--- src/rtl/nway_assoc_cache.sv ---
// N-way set-associative write-through cache with one-word lines.
// Age-based replacement; misses and all writes go to backing memory.
module nway_assoc_cache #(
    parameter int DATA_WIDTH = 32,
    parameter int ADDR_WIDTH = 32,
    parameter int WAYS       = 4,
    parameter int SETS       = 8
) (
    input  logic                  clk,
    input  logic                  rst,
    input  logic                  req_i,
    input  logic                  we_i,
    input  logic [ADDR_WIDTH-1:0] addr_i,
    input  logic [DATA_WIDTH-1:0] wdata_i,
    output logic                  ready_o,
    output logic                  resp_valid_o,
    output logic [DATA_WIDTH-1:0] rdata_o,
    output logic                  hit_o,
    output logic                  mem_req_o,
    output logic                  mem_we_o,
    output logic [ADDR_WIDTH-1:0] mem_addr_o,
    output logic [DATA_WIDTH-1:0] mem_wdata_o,
    input  logic                  mem_ack_i,
    input  logic [DATA_WIDTH-1:0] mem_rdata_i
);

    localparam int IDX_W  = $clog2(SETS);
    localparam int WAY_W  = $clog2(WAYS);
    localparam int LINE_W = ADDR_WIDTH - 2;
    localparam int TAG_W  = LINE_W - IDX_W;

    typedef enum logic [1:0] {IDLE, LOOKUP, MEM, RESP} state_e;

    state_e                  state_q;
    logic                    we_q;
    logic [LINE_W-1:0]       line_q;
    logic [DATA_WIDTH-1:0]   wdata_q;
    logic                    lhit_q;

    logic [WAYS-1:0]             valid_q [SETS];
    logic [WAYS-1:0][WAY_W-1:0]  age_q   [SETS];
    logic [TAG_W-1:0]            tag_mem_q  [SETS][WAYS];
    logic [DATA_WIDTH-1:0]       data_mem_q [SETS][WAYS];

    logic [IDX_W-1:0]            idx;
    logic [TAG_W-1:0]            tag;
    logic [WAYS-1:0]             match;
    logic                        hit;
    logic [WAY_W-1:0]            hit_way;
    logic [WAY_W-1:0]            victim;
    logic [WAY_W-1:0]            vmax;
    logic                        vfound;
    logic [WAY_W-1:0]            touch_way;
    logic [WAY_W-1:0]            touch_age;
    logic [WAYS-1:0][WAY_W-1:0]  age_d;

    logic unused_addr_bits;
    assign unused_addr_bits = ^addr_i[1:0];

    assign idx     = line_q[IDX_W-1:0];
    assign tag     = line_q[LINE_W-1:IDX_W];
    assign ready_o = (state_q == IDLE);

    always_comb begin
        match   = '0;
        hit_way = '0;
        victim  = '0;
        vmax    = '0;
        vfound  = 1'b0;
        for (int w = 0; w < WAYS; w++) begin
            match[w] = valid_q[idx][w] && (tag_mem_q[idx][w] == tag);
            if (match[w]) hit_way = WAY_W'(w);
        end
        hit = $onehot(match);
        for (int w = 0; w < WAYS; w++) begin
            if (!valid_q[idx][w] && !vfound) begin
                victim = WAY_W'(w);
                vfound = 1'b1;
            end
        end
        for (int w = 1; w < WAYS; w++) begin
            if (age_q[idx][w] > age_q[idx][vmax]) vmax = WAY_W'(w);
        end
        if (!vfound) victim = vmax;
    end

    // The touched way becomes youngest; only ways younger than it age.
    assign touch_way = (state_q == LOOKUP) ? hit_way : victim;
    assign touch_age = age_q[idx][touch_way];

    always_comb begin
        age_d = age_q[idx];
        for (int w = 0; w < WAYS; w++) begin
            if (WAY_W'(w) == touch_way)
                age_d[w] = '0;
            else if (age_q[idx][w] < touch_age)
                age_d[w] = age_q[idx][w] + WAY_W'(1);
        end
    end

    always_ff @(posedge clk or posedge rst) begin
        if (rst) begin
            state_q      <= IDLE;
            we_q         <= 1'b0;
            line_q       <= '0;
            wdata_q      <= '0;
            lhit_q       <= 1'b0;
            resp_valid_o <= 1'b0;
            hit_o        <= 1'b0;
            rdata_o      <= '0;
            mem_req_o    <= 1'b0;
            mem_we_o     <= 1'b0;
            mem_addr_o   <= '0;
            mem_wdata_o  <= '0;
            for (int s = 0; s < SETS; s++) begin
                valid_q[s] <= '0;
                for (int w = 0; w < WAYS; w++)
                    age_q[s][w] <= WAY_W'(w);
            end
        end else begin
            case (state_q)
                IDLE: begin
                    if (req_i) begin
                        we_q    <= we_i;
                        line_q  <= addr_i[ADDR_WIDTH-1:2];
                        wdata_q <= wdata_i;
                        state_q <= LOOKUP;
                    end
                end
                LOOKUP: begin
                    lhit_q <= hit;
                    if (hit) age_q[idx] <= age_d;
                    if (hit && !we_q) begin
                        state_q      <= RESP;
                        resp_valid_o <= 1'b1;
                        hit_o        <= 1'b1;
                        rdata_o      <= data_mem_q[idx][hit_way];
                    end else begin
                        state_q     <= MEM;
                        mem_req_o   <= 1'b1;
                        mem_we_o    <= we_q;
                        mem_addr_o  <= {line_q, 2'b00};
                        mem_wdata_o <= wdata_q;
                    end
                end
                MEM: begin
                    if (mem_ack_i) begin
                        state_q      <= RESP;
                        mem_req_o    <= 1'b0;
                        resp_valid_o <= 1'b1;
                        hit_o        <= lhit_q;
                        rdata_o      <= we_q ? wdata_q : mem_rdata_i;
                        if (!we_q) begin
                            valid_q[idx][victim] <= 1'b1;
                            age_q[idx]           <= age_d;
                        end
                    end
                end
                RESP: begin
                    resp_valid_o <= 1'b0;
                    state_q      <= IDLE;
                end
            endcase
        end
    end

    // Tag/data storage needs no reset; valid bits gate every use.
    always_ff @(posedge clk) begin
        if (state_q == LOOKUP && hit && we_q)
            data_mem_q[idx][hit_way] <= wdata_q;
        if (state_q == MEM && mem_ack_i && !we_q) begin
            tag_mem_q[idx][victim]  <= tag;
            data_mem_q[idx][victim] <= mem_rdata_i;
        end
    end

endmodule
--- config.mk ---
export PLATFORM = asap7
export DESIGN_NAME = nway_assoc_cache
export DESIGN_NICKNAME = d
export VERILOG_FILES = /design/src/rtl/nway_assoc_cache.sv
export SDC_FILE = /design/constraint.sdc
export NUM_CORES = 2
export LEC_CHECK = 0
export BUFFER_PORTS_ARGS = -buffer_cell BUFx2_ASAP7_75t_R
export CORE_AREA = 1.2 1.2 66.9 67.1
export CORNER = TC
export CTS_CLUSTER_DIAMETER = 40
export CTS_CLUSTER_SIZE = 25
export DETAILED_ROUTE_END_ITERATION = 10
export DIE_AREA = 0 0 68.1 68.3
export HOLD_SLACK_MARGIN = 2.0
export PLACE_DENSITY = 0.59
export SETUP_SLACK_MARGIN = 2.0
export SLEW_MARGIN = 20
export SYNTH_ARGS = -nofsm -noshare
export SYNTH_HDL_FRONTEND = slang
export SYNTH_SLANG_ARGS = --single-unit
--- constraint.sdc ---
# times in ps, capacitances in fF
create_clock -name clk -period 2950 [get_ports clk]
set_input_delay 0 -clock clk [delete_from_list [all_inputs] [get_ports clk]]
set_output_delay 0 -clock clk [all_outputs]
set_load 2 [all_outputs]
## Yosys cells after proc, flatten, opt, wreduce, memory -nomap -nowiden

Memories as Yosys holds them, arrays and structs flattened.
Index checks and enable logic that the tools add are counted.

| storage, ports and cells | value |
|---|---|
| memories kept | 2 |
| input bits | 101 |
| output and inout port bits | 101 |
| bits in writable memories | 1888 |
| word-level logic and storage cells | 468 |
| bits in registers | 260 |

| operators by class | value |
|---|---|
| order comparisons | 18 |
| equality and inequality tests | 17 |
| bitwise gates (word level) | 134 |
| add/sub/neg operators | 7 |
| reductions and logical operators | 34 |
| mux-type cells | 204 |

Memories:

| memory | words | bits a word | rd ports | clocked after Yosys merged registers in | write ports | line | text |
|---|---|---|---|---|---|---|---|
| data_mem_q | 8 | 128 | 1 | 0 | 1 | 43 | `logic [DATA_WIDTH-1:0] data_mem_q [SETS][WAYS];` |
| tag_mem_q | 8 | 108 | 1 | 0 | 1 | 42 | `logic [TAG_W-1:0] tag_mem_q [SETS][WAYS];` |

Operators with widths:

| kind | number |
|---|---|
| $mux 128 | 2 |
| $mux 32 | 7 |
| $mux 64 | 3 |
| $mux 1 | 144 |
| $demux 32 s2 | 2 |
| $or 1x1->1 | 128 |
| $pmux 64 s2 | 1 |
| $eq 27x27->1 | 4 |
| $mux 108 | 1 |
| $bmux 32 s2 | 1 |
| $bwmux 64 | 1 |
| $pmux 32 s2 | 1 |
| $demux 27 s2 | 1 |
| $mux 2 | 21 |
| $or 32x32->32 | 1 |
| $mux 27 | 1 |
| $bmux 8 s3 | 1 |
| $demux 8 s3 | 1 |
| $mux 8 | 3 |
| $logic_and 1x1->1 | 16 |
| $bmux 2 s2 | 3 |
| $bmux 4 s3 | 1 |
| $demux 4 s3 | 1 |
| $lt 2x3->1 const B | 4 |
| other kinds (32) | 65 |

## Longest topological paths before layout

| logic depth | value |
|---|---|
| depth after elaboration | 25 |
| gate-level depth with buffers | 21 |
| mapped depth without buffers | 13 |

## Worst setup path after synthesis

OpenSTA, ideal clock, no wires.

| timing | value |
|---|---|
| path type | flip-flop to flip-flop |
| from | register line_q[0] |
| to | register age_q[24] in the netlist's numbering |
| arrival | 614.6 ps |
| buffers on the path | 2 |
| data required time | 2931.0 ps |
| setup time | 19.0 ps |
| stages on the path, launching flop included | 16 |
| path slack | 2316.4 ps |
| period minus slack after synthesis | 633.6 ps |
| cell sequence | DFFASRHQNx1 -> BUFx6f -> OR3x1 -> BUFx2 -> OA22x2 -> OA211x2 -> OA211x2 -> XNOR2x2 -> AND5x1 -> AND4x1 -> OA21x2 -> AO32x1 -> AOI221x1 -> AO22x1 -> AOI22x1 -> AO31x2 |

| on the way | value |
|---|---|
| cells in the longest elaborated chain, start to end | 25 |
| elaborated cells between the ends (all ways) | 69 |
| classes of those cells | add/sub (4); order compare (6); eq/ne (6); mux (36); bitwise (1); reduce/logical (15); memory (1) |

RTL lines:

| element | line | text |
|---|---|---|
| start, declared | 36 | `logic [LINE_W-1:0] line_q;` |
| start signal, assigned | 125 | `line_q <= addr_i[ADDR_WIDTH-1:2];` |
| $not 3->4 (implied by the code) | -- |  |
| $bmux 8 s3 | -- |  |
| $mux 8 (implied by the code) (2 in series) | 82, 89, 92 |  |
| $gt 2x2->1 | 82 | `if (age_q[idx][w] > age_q[idx][vmax]) vmax = WAY_W'(w);` |
| $mux 1 | 82 |  |
| $bmux 2 s2 | 82 |  |
| $mux 2 (implied by the code) | 82 |  |
| $gt 2x2->1 | 82 |  |
| (+8 left out) | -- |  |
| $mux 2 (implied by the code) | 89 | `assign touch_age = age_q[idx][touch_way];` |
| $lt 2x2->1 | 96 | `else if (age_q[idx][w] < touch_age)` |
| $mux 2 | 96 |  |
| $mux 2 | 94 | `if (WAY_W'(w) == touch_way)` |
| $bwmux 64 | 132, 155 |  |
| $mux 64 | 153 | `if (!we_q) begin` |
| $mux 64 | 147 | `if (mem_ack_i) begin` |
| $pmux 64 s2 | 121 | `case (state_q)` |
| end signal, assigned by index | 118 | `age_q[s][w] <= WAY_W'(w);` |
| end signal, assigned by index | 132 | `if (hit) age_q[idx] <= age_d;` |
| end signal, assigned by index | 155 | `age_q[idx] <= age_d;` |
| end, declared | 41 | `logic [WAYS-1:0][WAY_W-1:0] age_q [SETS];` |

Parallel ways exist; a longest one is shown, timed or not. The select of a mux whose other input is x is not followed.
A chain may end at the register's enable or synchronous reset.

## Worst setup path after layout

| timing | value |
|---|---|
| from | register line_q[0] |
| to | register mem_wdata_o[20] |

| on the way | value |
|---|---|
| cells in the longest elaborated chain, start to end | 11 |
| elaborated cells between the ends (all ways) | 20 |
| classes of those cells | add/sub (3); eq/ne (5); mux (3); bitwise (2); reduce/logical (6); memory (1) |

RTL lines:

| element | line | text |
|---|---|---|
| parallel branches: the longest is 6 deep, another holds $mem_v2 8x108 | -- |  |
| $add 2x2->3 (implied by the code) * | 74 | `hit = $onehot(match);` |
| $eq 3x1->1 * | 74 |  |
| $logic_and 1x1->1 * | 133 | `if (hit && !we_q) begin` |
| $not 1->1 (no line) * | -- |  |
| $reduce_and 2->1 (no line) * | -- |  |
| end signal, assigned | 143 | `mem_wdata_o <= wdata_q;` |
| end, declared | 22 | `output logic [DATA_WIDTH-1:0] mem_wdata_o,` |

Every way passes the cells marked *. The select of a mux whose other input is x is not followed.

==> flow_metrics.env <==
export IMPL_grt_usage=0.1142
export IMPL_fillers=18112
export IMPL_ff2ff_path_depth=18
export IMPL_cts_buffer_depth=3
export IMPL_cap_viol_max_count=0
export IMPL_gp_congestion=0.5894
export IMPL_cp_cell_sequence="BUFx10 > INVx4 > BUFx3 > OR3x1 > BUFx3 > OA22x2 > OAI21x1 > XNOR2x2 > OR4x1 > NOR3x1 > AND2x2 > BUFx3 > XNOR2x2 > AOI221x1 > OA21x2 > BUFx3 > NAND2x1 > OA21x2"
export IMPL_fin_tns_setup_ps=0
export IMPL_slew_headroom=0.1655
export IMPL_setup_violations=0
export IMPL_coreArea_um2=4305
export IMPL_grt_first_pass_wirelength_um=63470
export IMPL_cp_data_required_time_ps=3035
export IMPL_critPathTopFamily="buffers and inverters"
export IMPL_synth_area_per_cell_um2=0.1501
export IMPL_p_total_uw=4213
export IMPL_netlist_instances=9436
export IMPL_routed_wl_um=46310
export IMPL_wl_per_cell_um=4.334
export IMPL_cts_buffers=95
export IMPL_stdcell_count=10685
export IMPL_fmax_mhz=860.4
export IMPL_arrival_ps=1247
export IMPL_htree_levels=3
export IMPL_start_kind="flip-flop"
export IMPL_postCtsSetupRepairBufs=0
export IMPL_die_y_um=68.30
export IMPL_grt_pass1_vias=90158
export IMPL_layout_commonest_cell="DFFHQNx1"
export IMPL_hold_depth=8
export IMPL_antenna_cells=0
export IMPL_tritoncts="done"
export IMPL_drive_gt1_frac=0.3332
export IMPL_crit_top_cell="BUFx3"
export IMPL_start_util=0.3290
export IMPL_num_vias=104923
export IMPL_min_period_ps=1162
export IMPL_cts_clk_slew_worst_paths_ps=22
export IMPL_die_area_um2=4651
export IMPL_drc_errors=0
export IMPL_synth_cell_type_count=53
export IMPL_drtAntennaViolNets=0
export IMPL_overflow=0
export IMPL_crit_type="reg -> reg"
export IMPL_yosysWarnings=1
export IMPL_via_per_inst=9.820
export IMPL_status="completed"
export IMPL_path_depth=18
export IMPL_die_w_um=68.10
export IMPL_io_pins=202
export IMPL_ys_ff_latch=2148
export IMPL_clock_root_buffer="BUFx16f"
export IMPL_cp_max_fo=77
export IMPL_synth_main_ff_cell="DFFHQNx1"
export IMPL_clock_sinks=2148
export IMPL_hold_class="in -> reg"
export IMPL_synth_area_um2=1416
export IMPL_wl_m2_um=16080
export IMPL_critPathBufInv=6
export IMPL_finalHoldViolations=0
export IMPL_clk_latency_ps=116
export IMPL_final_net_count=10014
export IMPL_async_reset_ff_frac=0.1210
export IMPL_crit_slowest_cell="OR3x1"
export IMPL_critical_path_max_stage_delay_ps=80
export IMPL_dp_hpwl_um=27720
export IMPL_drt_pass1_iter_count=6
export IMPL_wl_m4_um=6063
export IMPL_p_leak_uw=1.385
export IMPL_dr_wl_m3_um=22770
export IMPL_synth_yosys_seq_area_share=0.4583
export IMPL_skew_ps=17.42
export IMPL_powerDensity_nw_per_um2=2790
export IMPL_final_cell_mix="1888 x DFFHQNx1, 1103 x OAI22x1, 924 x BUFx2"
export IMPL_grt_setup_unrepaired="no"
export IMPL_grt_max_degree=104
export IMPL_dp_cells=9842
export IMPL_port_buffers=197
export IMPL_cts_resized=0
export IMPL_final_max_slew_viol_count=0
export IMPL_critPathCaptureType="flip-flop"
export IMPL_fin_crit_sh=0.3940
export IMPL_reg2reg_slack_ps=1788
export IMPL_rows=243
export IMPL_drtIter0Drc=2607
export IMPL_worst_slew_pin_slew_ps=267.0
export IMPL_area_delta_synth_final_pct=6.607
export IMPL_max_vdd_ir_drop_mv=1.066
==> cell families (layout without fill, tap and decap cells) <==
| kind of cell | after synthesis | in the layout | synth area share |
|---|---|---|---|
| compound gates | 3840 | 3840 | 0.3417 |
| flops | 2148 | 2148 | 0.4583 |
| simple gates | 1893 | 1893 | 0.1224 |
| buf+inv | 1474 | 1732 | 0.06853 |
| xor+xnor | 79 | 79 | 0.008957 |
| other cells | 2 | 262 | 0.00006177 |
==> cell usage after synthesis (40+ instances only) <==
| master | n | area (um^2) |
|---|---|---|
| AND2x2 | 233 | 20.38 |
| AND3x1 | 319 | 27.91 |
| AND4x1 | 71 | 7.246 |
| AND5x1 | 99 | 11.55 |
| AO21x1 | 507 | 44.35 |
| AO32x1 | 40 | 4.666 |
| AOI21x1 | 337 | 39.31 |
| AOI22x1 | 76 | 11.08 |
| BUFx2 | 926 | 67.51 |
| BUFx3 | 76 | 6.648 |
| DFFASRHQNx1 | 260 | 98.56 |
| DFFHQNx1 | 1888 | 550.5 |
| INVx1 | 446 | 19.51 |
| NAND2x1 | 750 | 65.61 |
| NOR2x1 | 135 | 11.81 |
| OA211x2 | 190 | 22.16 |
| OA21x2 | 793 | 80.93 |
| OA22x2 | 528 | 76.98 |
| OA33x2 | 78 | 11.37 |
| OAI22x1 | 1103 | 160.8 |
| OR2x2 | 41 | 3.587 |
| OR3x1 | 134 | 11.72 |
| OR4x1 | 65 | 6.634 |
| XNOR2x2 | 63 | 10.10 |
==> final cells by class <==
| cell class | count | area (um^2) | area share |
|---|---|---|---|
| inverter | 449 | 19.81 | 0.01312 |
| clock buffer | 135 | 44.76 | 0.02965 |
| clock inverter | 3 | 0.8456 | 0.0005601 |
| timing repair buffer | 1145 | 92.52 | 0.06128 |
| tie | 262 | 11.46 | 0.007590 |
| sequential | 2148 | 649.1 | 0.4299 |
| tap | 731 | 21.32 | 0.01412 |
| multi-input combinational | 5812 | 670.0 | 0.4437 |
==> worst paths after layout <==
kind / start / end
setup / recovery: line_q[0] / mem_wdata_o[20]
max in group asynchronous: rst / age_q[38]
setup reg to reg: line_q[0] / mem_wdata_o[20]
min in group asynchronous: rst / rdata_o[22]
hold reg to reg: tag_mem_q[2][7] / tag_mem_q[2][7]
hold / removal: addr_i[31] / line_q[29]
==> worst reg2reg max path: stages, from the launching register on <==
cell and delay (ps):
DFFASRHQNx1 60, BUFx10 45, INVx4 105, BUFx3 89, OR3x1 90, BUFx3 66
OA22x2 54, OAI21x1 10, XNOR2x2 38, OR4x1 47, NOR3x1 42, AND2x2 32
BUFx3 60, XNOR2x2 78, AOI221x1 35, OA21x2 75, BUFx3 64, NAND2x1 114
OA21x2 28
==> metal layers <==
metal  GRT usage  part of all wire
M7     0.0006264           0.00063
M6             0           0.00032
M5       0.02123             0.029
M4       0.03571              0.13
M3        0.2391              0.49
M2        0.2575              0.35
==> repair_timing <==
action,4_1_cts,5_1_grt
endpoints found under the setup margin,0,0
hold buffers,689,0
hold endpoints to repair,1305,0
==> stage by stage <==
stage / hold slack [ps] / instance area, um^2 / util / setup WS, ps
2_1_floorplan: 10.67 / 1428 / - / 1910
3_3_place_gp: 26.40 / 1409 / 0.3274 / 1834
3_5_place_dp: 27.45 / 1410 / 0.3276 / 1841
4_1_cts: 2.260 / 1506 / 0.3498 / 1812
5_1_grt: 10.93 / 1510 / 0.3507 / 1779
6_report: 19.68 / 1510 / 0.3507 / 1788
==> power breakdown <==
| part | internal (uW) | total (uW) | switching, uW | leakage (uW) |
|---|---|---|---|---|
| sequential | 1410 | 1640 | 227 | 0.455 |
| clock | 339 | 630 | 291 | 0.0722 |
| combinational | 895 | 1940 | 1050 | 0.858 |
==> registers in the layout, indices dropped and copies added (netlist names), 2 cells and up <==
| register | count |
|---|---|
| age_q | 64 |
| data_mem_q | 1024 |
| line_q | 30 |
| mem_addr_o | 30 |
| mem_wdata_o | 32 |
| rdata_o | 32 |
| state_q | 2 |
| tag_mem_q | 864 |
| valid_q | 32 |
| wdata_q | 32 |
(Power assumes the default switching activity.)
